$ cat config.mk
export PLATFORM = asap7
export DESIGN_NAME = hr_csr_bank
export DESIGN_NICKNAME = d
export VERILOG_FILES = /design/src/rtl/hr_csr_bank.sv
export SDC_FILE = /design/constraint.sdc
export NUM_CORES = 1
export LEC_CHECK = 0
export BUFFER_PORTS_ARGS = -buffer_cell BUFx2_ASAP7_75t_R
export CORE_MARGIN = 1
export CORE_UTILIZATION = 34
export CORNER = BC
export CTS_CLUSTER_SIZE = 40
export DETAILED_ROUTE_END_ITERATION = 6
export PLACE_DENSITY = 0.64
export SLEW_MARGIN = 20
export SYNTH_ARGS = -nofsm -noshare
export SYNTH_HDL_FRONTEND = slang
export SYNTH_SLANG_ARGS = --single-unit
$ cat constraint.sdc
# times in ps, capacitances in fF
create_clock -name clk_i -period 290 [get_ports clk_i]
set_clock_uncertainty 15 [all_clocks]
set_input_delay 0 -clock clk_i [delete_from_list [all_inputs] [get_ports clk_i]]
set_output_delay 0 -clock clk_i [all_outputs]
set_load 5 [all_outputs]
$ cat src/rtl/hr_csr_bank.sv
// Control/status register bank for the HyperRAM test subsystem: RW/RO words,
// sticky W1C status with masked interrupt, and a supervised action handshake.
module hr_csr_bank #(
   parameter int unsigned         AW            = 7,
   parameter int unsigned         NumRw         = 4,
   parameter int unsigned         NumRo         = 4,
   parameter int unsigned         NumStatus     = 4,
   parameter logic [NumRw*32-1:0] RwResetVal    = '0,
   parameter int unsigned         TimeoutCycles = 1024
) (
   input  logic                 clk_i,
   input  logic                 rst_i,
   input  logic                 reg_we_i,
   input  logic                 reg_re_i,
   input  logic [AW-1:0]        reg_addr_i,
   input  logic [31:0]          reg_wdata_i,
   input  logic [3:0]           reg_be_i,
   output logic [31:0]          reg_rdata_o,
   output logic                 reg_error_o,
   output logic [NumRw*32-1:0]  rw_o,
   input  logic [NumRo*32-1:0]  ro_i,
   input  logic [NumStatus-1:0] status_i,
   output logic                 irq_o,
   output logic [1:0]           action_o,
   input  logic                 action_idle_i
);

   localparam int unsigned SW       = 3 + NumStatus;
   localparam int unsigned CW       = $clog2(TimeoutCycles + 1);
   localparam int unsigned NumWords = NumRw + NumRo;
   localparam int unsigned WordEnd  = 16 + 4 * NumWords;

   typedef enum logic [1:0] {
      S_IDLE,
      S_ISSUE,
      S_WAIT_BUSY,
      S_WAIT_IDLE
   } state_e;

   logic [31:0]   addr_c, word_idx_c, bmask_c, wmask_c, rdata_c;
   logic          hit_status_c, hit_irqen_c, hit_action_c, hit_word_c, is_ro_c;
   logic          mapped_c, wr_err_c, wr_ok_c, act_req_c;
   logic          busy_c, waiting_c, tmo_hit_c, done_set_c, tmo_set_c, ovr_set_c;
   logic [CW-1:0] cnt_inc_c;
   logic [SW-1:0] set_c, clr_c;

   state_e        state_q;
   logic [CW-1:0] cnt_q;
   logic [1:0]    action_q;
   logic [31:0]   rw_q [NumRw];
   logic [SW-1:0] status_q, irqen_q;
   logic          irq_q, error_q;
   logic [31:0]   rdata_q;

   // Address decode; word_idx_c is only meaningful when hit_word_c is set
   assign addr_c       = 32'(reg_addr_i);
   assign hit_status_c = (addr_c == 32'h00);
   assign hit_irqen_c  = (addr_c == 32'h04);
   assign hit_action_c = (addr_c == 32'h08);
   assign hit_word_c   = (addr_c >= 32'h10) && (addr_c < 32'(WordEnd));
   assign word_idx_c   = (addr_c - 32'h10) >> 2;
   assign is_ro_c      = (word_idx_c >= 32'(NumRw));
   assign mapped_c     = (reg_addr_i[1:0] == 2'b00) &&
                         (hit_status_c || hit_irqen_c || hit_action_c || hit_word_c);

   assign bmask_c = {{8{reg_be_i[3]}}, {8{reg_be_i[2]}}, {8{reg_be_i[1]}}, {8{reg_be_i[0]}}};
   assign wmask_c = reg_wdata_i & bmask_c;

   assign wr_err_c  = !mapped_c || (hit_word_c && is_ro_c) ||
                      (hit_action_c && reg_be_i[0] && (reg_wdata_i[1:0] == 2'b11));
   assign wr_ok_c   = reg_we_i && !wr_err_c;
   assign act_req_c = wr_ok_c && hit_action_c && reg_be_i[0] &&
                      ((reg_wdata_i[1:0] == 2'b01) || (reg_wdata_i[1:0] == 2'b10));

   // Action supervision: cnt_q counts cycles already spent outstanding
   assign busy_c     = (state_q != S_IDLE);
   assign waiting_c  = (state_q == S_WAIT_BUSY) || (state_q == S_WAIT_IDLE);
   assign tmo_hit_c  = (32'(cnt_q) + 32'd1) >= 32'(TimeoutCycles);
   assign done_set_c = (state_q == S_WAIT_IDLE) && action_idle_i;
   assign tmo_set_c  = waiting_c && tmo_hit_c && !done_set_c;
   assign ovr_set_c  = act_req_c && busy_c;
   assign cnt_inc_c  = (cnt_q == CW'(TimeoutCycles)) ? cnt_q : cnt_q + CW'(1);

   assign set_c = {status_i, ovr_set_c, tmo_set_c, done_set_c};
   assign clr_c = (wr_ok_c && hit_status_c) ? wmask_c[SW-1:0] : '0;

   always_comb begin
      rdata_c = '0;
      if (hit_status_c) rdata_c = 32'(status_q);
      if (hit_irqen_c)  rdata_c = 32'(irqen_q);
      if (hit_action_c) rdata_c = {30'b0, busy_c, action_idle_i};
      for (int unsigned i = 0; i < NumRw; i++) begin
         if (hit_word_c && (word_idx_c == 32'(i))) rdata_c = rw_q[i];
      end
      for (int unsigned j = 0; j < NumRo; j++) begin
         if (hit_word_c && (word_idx_c == 32'(NumRw + j))) rdata_c = ro_i[32*j +: 32];
      end
   end

   always_ff @(posedge clk_i) begin
      if (rst_i) begin
         state_q  <= S_IDLE;
         cnt_q    <= '0;
         action_q <= 2'b00;
      end else begin
         action_q <= 2'b00;
         case (state_q)
            S_IDLE: begin
               cnt_q <= '0;
               if (act_req_c) begin
                  state_q  <= S_ISSUE;
                  action_q <= reg_wdata_i[1:0];
               end
            end
            S_ISSUE: begin
               cnt_q   <= cnt_inc_c;
               state_q <= S_WAIT_BUSY;
            end
            S_WAIT_BUSY: begin
               if (tmo_set_c) begin
                  state_q <= S_IDLE;
                  cnt_q   <= '0;
               end else begin
                  cnt_q <= cnt_inc_c;
                  if (!action_idle_i) state_q <= S_WAIT_IDLE;
               end
            end
            S_WAIT_IDLE: begin
               if (done_set_c || tmo_set_c) begin
                  state_q <= S_IDLE;
                  cnt_q   <= '0;
               end else begin
                  cnt_q <= cnt_inc_c;
               end
            end
            default: state_q <= S_IDLE;
         endcase
      end
   end

   // Register file, sticky status (set beats clear) and read/error response
   always_ff @(posedge clk_i) begin
      if (rst_i) begin
         for (int unsigned i = 0; i < NumRw; i++) rw_q[i] <= RwResetVal[32*i +: 32];
         status_q <= '0;
         irqen_q  <= '0;
         irq_q    <= 1'b0;
         rdata_q  <= '0;
         error_q  <= 1'b0;
      end else begin
         for (int unsigned i = 0; i < NumRw; i++) begin
            if (wr_ok_c && hit_word_c && (word_idx_c == 32'(i)))
               rw_q[i] <= (rw_q[i] & ~bmask_c) | wmask_c;
         end
         if (wr_ok_c && hit_irqen_c)
            irqen_q <= (irqen_q & ~bmask_c[SW-1:0]) | wmask_c[SW-1:0];
         status_q <= (status_q & ~clr_c) | set_c;
         irq_q    <= |(status_q & irqen_q);
         rdata_q  <= (reg_re_i && mapped_c) ? rdata_c : '0;
         error_q  <= (reg_re_i && !mapped_c) || (reg_we_i && wr_err_c);
      end
   end

   for (genvar g = 0; g < NumRw; g++) begin : g_rw
      assign rw_o[32*g +: 32] = rw_q[g];
   end

   assign reg_rdata_o = rdata_q;
   assign reg_error_o = error_q;
   assign irq_o       = irq_q;
   assign action_o    = action_q;

endmodule

==> impl_metrics.tcl, run 1 <==
set metrics [dict create \
    fin_cells 1984 \
    overflow 0 \
    diodes 0 \
    place_area_um2 150 \
    vdd_drop_max_mv 5.33 \
    routabilityCongestion 0.571 \
    synth_seq_cells 191 \
    final_common_cell "BUFx2" \
    synthToLayoutAreaGrowth_pct 61.0 \
    required_ps 329 \
    yosys_warnings 1 \
    final_cell_mix "952 x BUFx2, 191 x DFFHQNx1, 182 x INVx1, 131 x AO22x1, 68 x AO32x1" \
    ys_async_sr_fraction_pct 0 \
    nNetsFinal 2011 \
    status "finished with violations" \
    wire_per_inst_um 2.48 \
    power_frac_comb_pct 13.4 \
    dp.cells 1344 \
    cts.sinks 191 \
    die_width_um 21.1 \
    cp_max_fo 22 \
    first_iter_violations 314 \
    pwr-share-clk_pct 39.1 \
    fillers 1720 \
    tritoncts "done" \
    finalCritPeriodShare_pct 90.8 \
    tightest_slew_ps 119 \
    ys_seq_area_share_pct 44.8 \
    route.m3.wl_um 2370 \
    avgViaCountPerCell 7.12 \
    synthTopCellsByArea "DFFHQNx1 45%, AO22x1 14%, INVx1 6.4%" \
    rsz0062_at_grt "false" \
    vias 14100 \
    p_int_uw 1560 \
    ys.flop_type "DFFHQNx1" \
    core_area_um2 360 \
    timing.fmax_mhz 3800 \
    drv_slew 0 \
    yosysTopAreaCell "DFFHQNx1" \
    clock_latency_ps 67 \
    worstSetupPathType "in -> reg" \
    initial_utilization_pct 34.5 \
    die_h_um 21.1 \
    core.rowCount 70 \
    synth_cell_types 33 \
    ant_nets 0 \
    seq_area_um2 55.7 \
    dp_hpwl_um 3060 \
    switching_share_pct 25.7 \
    fin_setup_tns_ps 0 \
    io_buffers 343 \
    hold_slack_ps -15.6 \
    wl_m4_um 634 \
    finish.instance_area_um2 200 \
    setup_viol 0 \
    grt_usage_pct 11.7 \
    ctsHtreeMaxLevel 4 \
    synth_top_area_share_pct 44.8 \
    cp.arrival_ps 302 \
    numCtsBuffers 17 \
    grt_max_degree 39 \
    drt-pass1-iter-count 6 \
    path_clk_slew_ps 14 \
    die_area_um2 446 \
    p_leak_uw 0.127 \
    synth.cell_area_um2 124 \
    drc 0 \
    p_sw_uw 539 \
    final_core_utilization_pct 55.5 \
    multiInputGateArea_um2 56.2 \
    ios 344 \
    start_kind "input port" \
    share_seq_of_total_power_pct 47.5 \
    failed_checks "negative hold slack" \
    hold_violations 8 \
    clock-root-buffer "BUFx4" \
    postSynthCellCount 906 \
    drive_above_1_share_pct 58.2 \
    min_period_ps 263 \
    wirelength_um 4920 \
    grt_pass1_wl_um 6510 \
    power_density_nw_per_um2 10500 \
    clockBufferDepth 2 \
    synth_area_per_cell_um2 0.137 \
    min_path_type "in -> reg" \
    post_cts_resized 0 \
    top_layer "M7" \
    grt_pass1_vias 11300 \
    maxSlewHeadroom_pct 62.9 \
    max-cap-violations 0 \
    crit_path_end_kind "register" \
    syn_nets 1086 \
    wl_m2_um 1690 \
]
-- routing by layer --
layer  vias up  global-route usage [%]
M3        1313                    23.2
M6           2                       0
M2        7323                    26.3
M7           -                       0
M1        5203                       -
M4         278                    3.97
M5           6                    3.52
-- worst max-delay path, stage by stage --
cell and delay [ps]:
BUFx2 11, BUFx2 25, INVx1 31, AND4x1 58
BUFx6f 26, AO32x1 27, AO221x1 16, BUFx2 14
BUFx2 12, BUFx2 12, OA21x2 15, BUFx2 13
BUFx2 12, BUFx2 12
-- state kept, by name, summed over array words and instances, names as in the netlist --
name and count:
rw_q 128, reg_rdata_o 32, cnt_q 11, irqen_q 7, status_q 7, action_o 2
state_q 2, irq_o 1, reg_error_o 1
-- kinds of logic (layout without fill, tap and decap cells) --
| logic type | count (synthesis) | after routing | share of synthesized area (%) |
|---|---|---|---|
| and+or+nand+nor | 116 | 116 | 8.68 |
| AOI/OAI and AO/OA | 355 | 355 | 35.8 |
| buffers and inverters | 238 | 1176 | 9.93 |
| DFF | 191 | 191 | 44.8 |
| xor gates and xnor gates | 6 | 6 | 0.774 |
-- path summary, 6_finish.rpt --
check                            start                          to  slack, ps  cells after the start
max                      reg_addr_i[2]  reg_rdata_o[30]$_SDFF_PP0_         27                     14
min                           ro_i[34]   reg_rdata_o[2]$_SDFF_PP0_        -16                      5
max reg2reg        cnt_q[0]$_SDFF_PP0_         cnt_q[1]$_SDFF_PP0_         53                      5
min reg2reg  rw_q[2][27]$_SDFFCE_PN0P_   rw_q[2][27]$_SDFFCE_PN0P_         31                      2
-- repair_timing --
item                                   4_1_cts  5_1_grt
hold buffers                               276      332
endpoints found under the hold margin      181       68
setup buffers                                0        0
-- final cells by class --
type / instances / share of cell area [%]
Sequential cell: 191 / 27.8
Multi-Input combinational cell: 477 / 28.1
Tap cell: 140 / 2.04
Timing Repair Buffer: 962 / 35.3
Clock buffer: 21 / 1.95
Inverter: 182 / 3.98
Clock inverter: 11 / 0.802
-- power groups by stage --
stage          clock, µW  sequential (µW)  combinational [µW]
2_1_floorplan          0             1030                73.4
3_3_place_gp           0             1030                 146
3_5_place_dp           0             1030                 147
4_1_cts              827              997                 215
5_1_grt              855              995                 291
6_report             821              996                 281
-- stage by stage --
step           setup slack, ps  power (µW)
2_1_floorplan             62.5        1100
3_3_place_gp              54.3        1180
3_5_place_dp              52.4        1180
4_1_cts                   54.2        2040
5_1_grt                   25.7        2140
6_report                  26.6        2100
-- cell usage after synthesis (16+ instances only) --
library cell	n
AO22x1	131
AND4x1	16
INVx1	182
AND3x1	23
AO32x1	68
OA21x2	33
AND2x2	21
DFFHQNx1	191
OAI21x1	20
AO21x1	20
AO221x1	54
BUFx2	50
(Power assumes the default switching activity.)
==> inputs of run 2 (changes only) <==
--- a/config.mk
+++ b/config.mk
@@ -6,6 +6,7 @@
 export NUM_CORES = 1
 export LEC_CHECK = 0
 export BUFFER_PORTS_ARGS = -buffer_cell BUFx2_ASAP7_75t_R
+export CORE_ASPECT_RATIO = 0.5
 export CORE_MARGIN = 1
 export CORE_UTILIZATION = 34
 export CORNER = BC
==> impl_metrics.tcl, run 2 (synthesized netlist as in run 1, its figures left out) <==
set metrics [dict create \
    pwr-share-clk_pct 45.5 \
    finalPower_uw 2340 \
    start_kind "input port" \
    top_layer "M7" \
    min_path_type "in -> reg" \
    wirelength_um 4920 \
    setup_ws_ps 47.1 \
    tritoncts "done" \
    p_leak_uw 0.126 \
    routabilityCongestion 0.606 \
    ant_nets 0 \
    worstSetupPathType "in -> reg" \
    wire_per_inst_um 2.57 \
    core_area_um2 357 \
    drc 0 \
    ctsHtreeMaxLevel 4 \
    min_period_ps 243 \
    cts.sinks 191 \
    die_h_um 15.5 \
    grt_pass1_vias 12000 \
    power_frac_comb_pct 11.7 \
    wl_m2_um 1520 \
    grt_max_degree 39 \
    crit_path_end_kind "register" \
    max-cap-violations 0 \
    io_buffers 343 \
    cts_setup_buffers 0 \
    ios 344 \
    cp_slowest_stage_delay_ps 59 \
    grt_pass1_wl_um 6580 \
    final_cell_mix "905 x BUFx2, 191 x DFFHQNx1, 182 x INVx1, 131 x AO22x1, 68 x AO32x1" \
    fin_setup_tns_ps 0 \
    crit_slowest_cell "AND3x1" \
    vias 14400 \
    failed_checks "negative hold slack" \
    status "finished with violations" \
    final_common_cell "BUFx2" \
    ctsHoldBuffers 275 \
    critical_path_buf_inv_count 8 \
    grt_usage_pct 11.8 \
    p_int_uw 1810 \
    power_density_nw_per_um2 11900 \
    drv_slew 0 \
    switching_share_pct 22.5 \
    hold_slack_ps -1.24 \
    fillers 1694 \
    diodes 0 \
    route.m3.wl_um 2380 \
    nNetsFinal 1961 \
    rsz0062_at_grt "false" \
    overflow 0 \
    cp_cell_sequence "BUFx2 > BUFx2 > AND2x2 > AND3x1 > AO221x1 > BUFx2 > BUFx2 > BUFx2 > OA21x2 > BUFx2 > BUFx2 > BUFx2" \
    wl_m4_um 578 \
    first_iter_violations 409 \
    p_sw_uw 527 \
    pre_cts_slack_ps 57.3 \
    setup_viol 0 \
    core.rowCount 49 \
    avgViaCountPerCell 7.52 \
    die_area_um2 451 \
    share_seq_of_total_power_pct 42.7 \
    synthToLayoutAreaGrowth_pct 58.8 \
    clock_latency_ps 61 \
    tightest_slew_ps 113 \
    path_clk_slew_ps 13 \
    cp.arrival_ps 276 \
    drive_above_1_share_pct 57.1 \
    die_width_um 29.0 \
    path_common_cell "BUFx2" \
    largest_reg_flops 128 \
    cp_max_fo 22 \
    initial_utilization_pct 34.8 \
    timing.fmax_mhz 4120 \
    required_ps 323 \
    numCtsBuffers 17 \
    clock-root-buffer "BUFx8" \
    clockBufferDepth 2 \
    hold_violations 1 \
    maxSlewHeadroom_pct 64.8 \
    finalCritPeriodShare_pct 83.8 \
    top_register "rw_q" \
    cp_top_family "buffers and inverters" \
    final_core_utilization_pct 55.2 \
    dp_hpwl_um 3200 \
    drt-pass1-iter-count 5 \
    vdd_drop_max_mv 5.71 \
    post_cts_resized 0 \
]
[run 2: cell types whose count changed in the layout (fill, tap and decap cells not counted), moves of 3 or more]
cell and delta:
BUFx10 -16, INVx6 -3, BUFx3 +5, BUFx16f +16
BUFx2 -47, BUFx6f -3
[run 2: cell type report]
cell class | instances | area, µm² | area share [%]
repair buffers | 912 | 66.7 | 33.8
multi-input cells | 477 | 56.2 | 28.5
flip-flops and latches | 191 | 55.7 | 28.2
inverters | 182 | 7.96 | 4.04
clock buffers | 29 | 6.88 | 3.49
well taps | 123 | 3.59 | 1.82
clock inverters | 2 | 0.190 | 0.0961
[run 2: path summary, 6_finish.rpt]
check	start	endpoint	slack, ps	depth (start not counted)
max	reg_addr_i[2]	reg_rdata_o[27]$_SDFF_PP0_	47	12
min	ro_i[32]	reg_rdata_o[0]$_SDFF_PP0_	-1	6
max reg2reg	cnt_q[0]$_SDFF_PP0_	cnt_q[5]$_SDFF_PP0_	53	5
min reg2reg	rw_q[2][25]$_SDFFCE_PN0P_	rw_q[2][25]$_SDFFCE_PN0P_	31	2
[run 2: metal layers]
metal  vias to the layer above  global-route usage [%]
M1                        5102                       -
M2                        7353                    25.2
M3                        1459                    23.2
M4                         459                    2.96
M5                          18                    6.26
M6                          10                       0
M7                           -                       0
[run 2: through the flow]
stage,instances,cell area (µm²),hold slack (ps)
global route,1916,197,0.0936
floorplan,906,124,-15.5
finish,1916,197,-1.24
global placement,1329,150,0.00208
CTS,1635,177,-47.2
detailed placement,1329,150,0.00485
[run 2: worst min-delay path: cells and delay by family]
kind,cells,cell delay [ps]
buf+inv,3,35
simple gates,1,20
compound gates,2,30
[run 2: power by group through the flow]
stage / Combinational (µW) / Clock, µW / Sequential, µW
3_3_place_gp: 144 / 0 / 1030
6_report: 275 / 1070 / 1000
3_5_place_dp: 145 / 0 / 1030
2_1_floorplan: 73.4 / 0 / 1030
5_1_grt: 282 / 1100 / 1000
4_1_cts: 215 / 1060 / 1000
==> inputs of run 3 (changes only) <==
==> constraint.sdc (replaced) <==
# times in ps, capacitances in fF
create_clock -name clk_i -period 241 [get_ports clk_i]
set_clock_uncertainty 15 [all_clocks]
set_input_delay 0 -clock clk_i [delete_from_list [all_inputs] [get_ports clk_i]]
set_output_delay 0 -clock clk_i [all_outputs]
set_load 5 [all_outputs]
==> impl_metrics.tcl, run 3 (synthesized netlist as in run 1, its figures left out) <==
set metrics [dict create \
    route.m3.wl_um 2370 \
    clock-root-buffer "BUFx8" \
    diodes 0 \
    clockBufferDepth 2 \
    dp_hpwl_um 3240 \
    min_path_type "in -> reg" \
    wire_per_inst_um 2.52 \
    drt-pass1-iter-count 4 \
    reg2regPathDepth 7 \
    ios 344 \
    cp.arrival_ps 269 \
    worstSetupPathType "in -> reg" \
    worstHoldPathCells 6 \
    crit_path_end_kind "register" \
    drv_slew 0 \
    overflow 0 \
    die_h_um 15.5 \
    share_seq_of_total_power_pct 41.5 \
    cts_setup_buffers 0 \
    cp_max_fo 18 \
    grt_usage_pct 11.7 \
    synthToLayoutAreaGrowth_pct 60.7 \
    wl_m2_um 1500 \
    first_iter_violations 344 \
    clock_latency_ps 61 \
    cts.sinks 191 \
    min_period_ps 235 \
    multiInputGateArea_um2 56.2 \
    numCtsBuffers 17 \
    wirelength_um 4860 \
    final_core_utilization_pct 55.9 \
    drc 0 \
    avgViaCountPerCell 7.42 \
    tritoncts "done" \
    maxSlewHeadroom_pct 71.4 \
    path_clk_slew_ps 12 \
    hold_violations 0 \
    finalCritPeriodShare_pct 97.5 \
    vias 14300 \
    io_buffers 343 \
    p_sw_uw 667 \
    status "completed" \
    required_ps 275 \
    p_int_uw 2230 \
    pwr-share-clk_pct 47.0 \
    switching_share_pct 23.0 \
    routabilityCongestion 0.608 \
    core_area_um2 357 \
    finalPower_uw 2900 \
    die_width_um 29.0 \
    fillers 1677 \
    p_leak_uw 0.128 \
    timing.fmax_mhz 4250 \
    vdd_drop_max_mv 6.64 \
    final_cell_mix "902 x BUFx2, 191 x DFFHQNx1, 182 x INVx1, 131 x AO22x1, 68 x AO32x1" \
    top_register "rw_q" \
    dp.cells 1345 \
    ctsHtreeMaxLevel 4 \
    core.rowCount 49 \
    setup_viol 0 \
    initial_utilization_pct 34.8 \
    power_frac_comb_pct 11.5 \
    drive_above_1_share_pct 57.4 \
    largest_reg_flops 128 \
    tightest_slew_ps 91.6 \
    final_common_cell "BUFx2" \
    start_kind "input port" \
    grt_max_degree 37 \
    fin_setup_tns_ps 0 \
    seq_area_um2 55.7 \
    power_density_nw_per_um2 14500 \
    die_area_um2 451 \
    fin_cells 1932 \
    grt_pass1_wl_um 6530 \
    wl_m4_um 562 \
    grt_pass1_vias 11900 \
    max-cap-violations 0 \
    ant_nets 0 \
    nNetsFinal 1977 \
    rsz0062_at_grt "false" \
]
-- run 3: changes by cell type in the layout (fill, tap and decap cells not counted), sizes merged --
cell	change
BUF	+11
CKINVDC	+2
INV	+3
-- run 3: through the flow --
step                      setup slack [ps]  hold WS (ps)  area, µm²
after floorplan                       13.5         -15.5        124
after global placement                24.6        -0.479        151
after detailed placement              22.0         0.342        151
after CTS                             18.3         -47.0        179
after global routing                  5.03         0.508        200
final                                 5.92          1.19        200
-- run 3: worst max-delay path: stages --
cell and delay, ps:
BUFx2 11, BUFx2 22, NOR2x1 30, AND2x2 33, BUFx3 31, AO32x1 29
AO221x1 23, BUFx2 15, BUFx2 13, OA21x2 16, BUFx2 13, BUFx2 13
BUFx2 12
-- run 3: layout make-up --
type                            instances  area share, %
Multi-Input combinational cell        477           28.2
Clock inverter                          7          0.577
Tap cell                              123           1.80
Clock buffer                           24           3.44
Inverter                              182           3.99
Sequential cell                       191           27.9
Timing Repair Buffer                  928           34.1
-- run 3: power groups by stage --
stage / registers, µW / logic, µW / clock network, µW
floorplan: 1240 / 88.3 / 0
global placement: 1240 / 178 / 0
detailed placement: 1240 / 179 / 0
CTS: 1200 / 265 / 1360
global route: 1200 / 343 / 1400
finish: 1200 / 334 / 1360
-- run 3: routing by layer --
metal  vias up  track usage, %  share of wire, %
M5           0            5.71               8.9
M3        1373            23.9                49
M4         463            2.87                12
M7           -               0                 0
M1        5134               -                 -
M2        7375            24.6                31
M6           0               0                 0
-- run 3: worst paths after layout --
path                                  start                          to  slack (ps)
setup reg to reg        cnt_q[2]$_SDFF_PP0_      status_q[1]$_SDFF_PP0_          19
hold / removal                     ro_i[32]   reg_rdata_o[0]$_SDFF_PP0_           1
hold reg to reg   rw_q[2][30]$_SDFFCE_PN0P_   rw_q[2][30]$_SDFFCE_PN0P_          31
setup / recovery              reg_addr_i[4]  reg_rdata_o[18]$_SDFF_PP0_           6
-- run 3: repair_timing --
item                                    CTS  global route
hold buffers                            278           278
endpoints found under the setup margin    0             0
resized for setup                         0             0
hold endpoints to repair                181            44
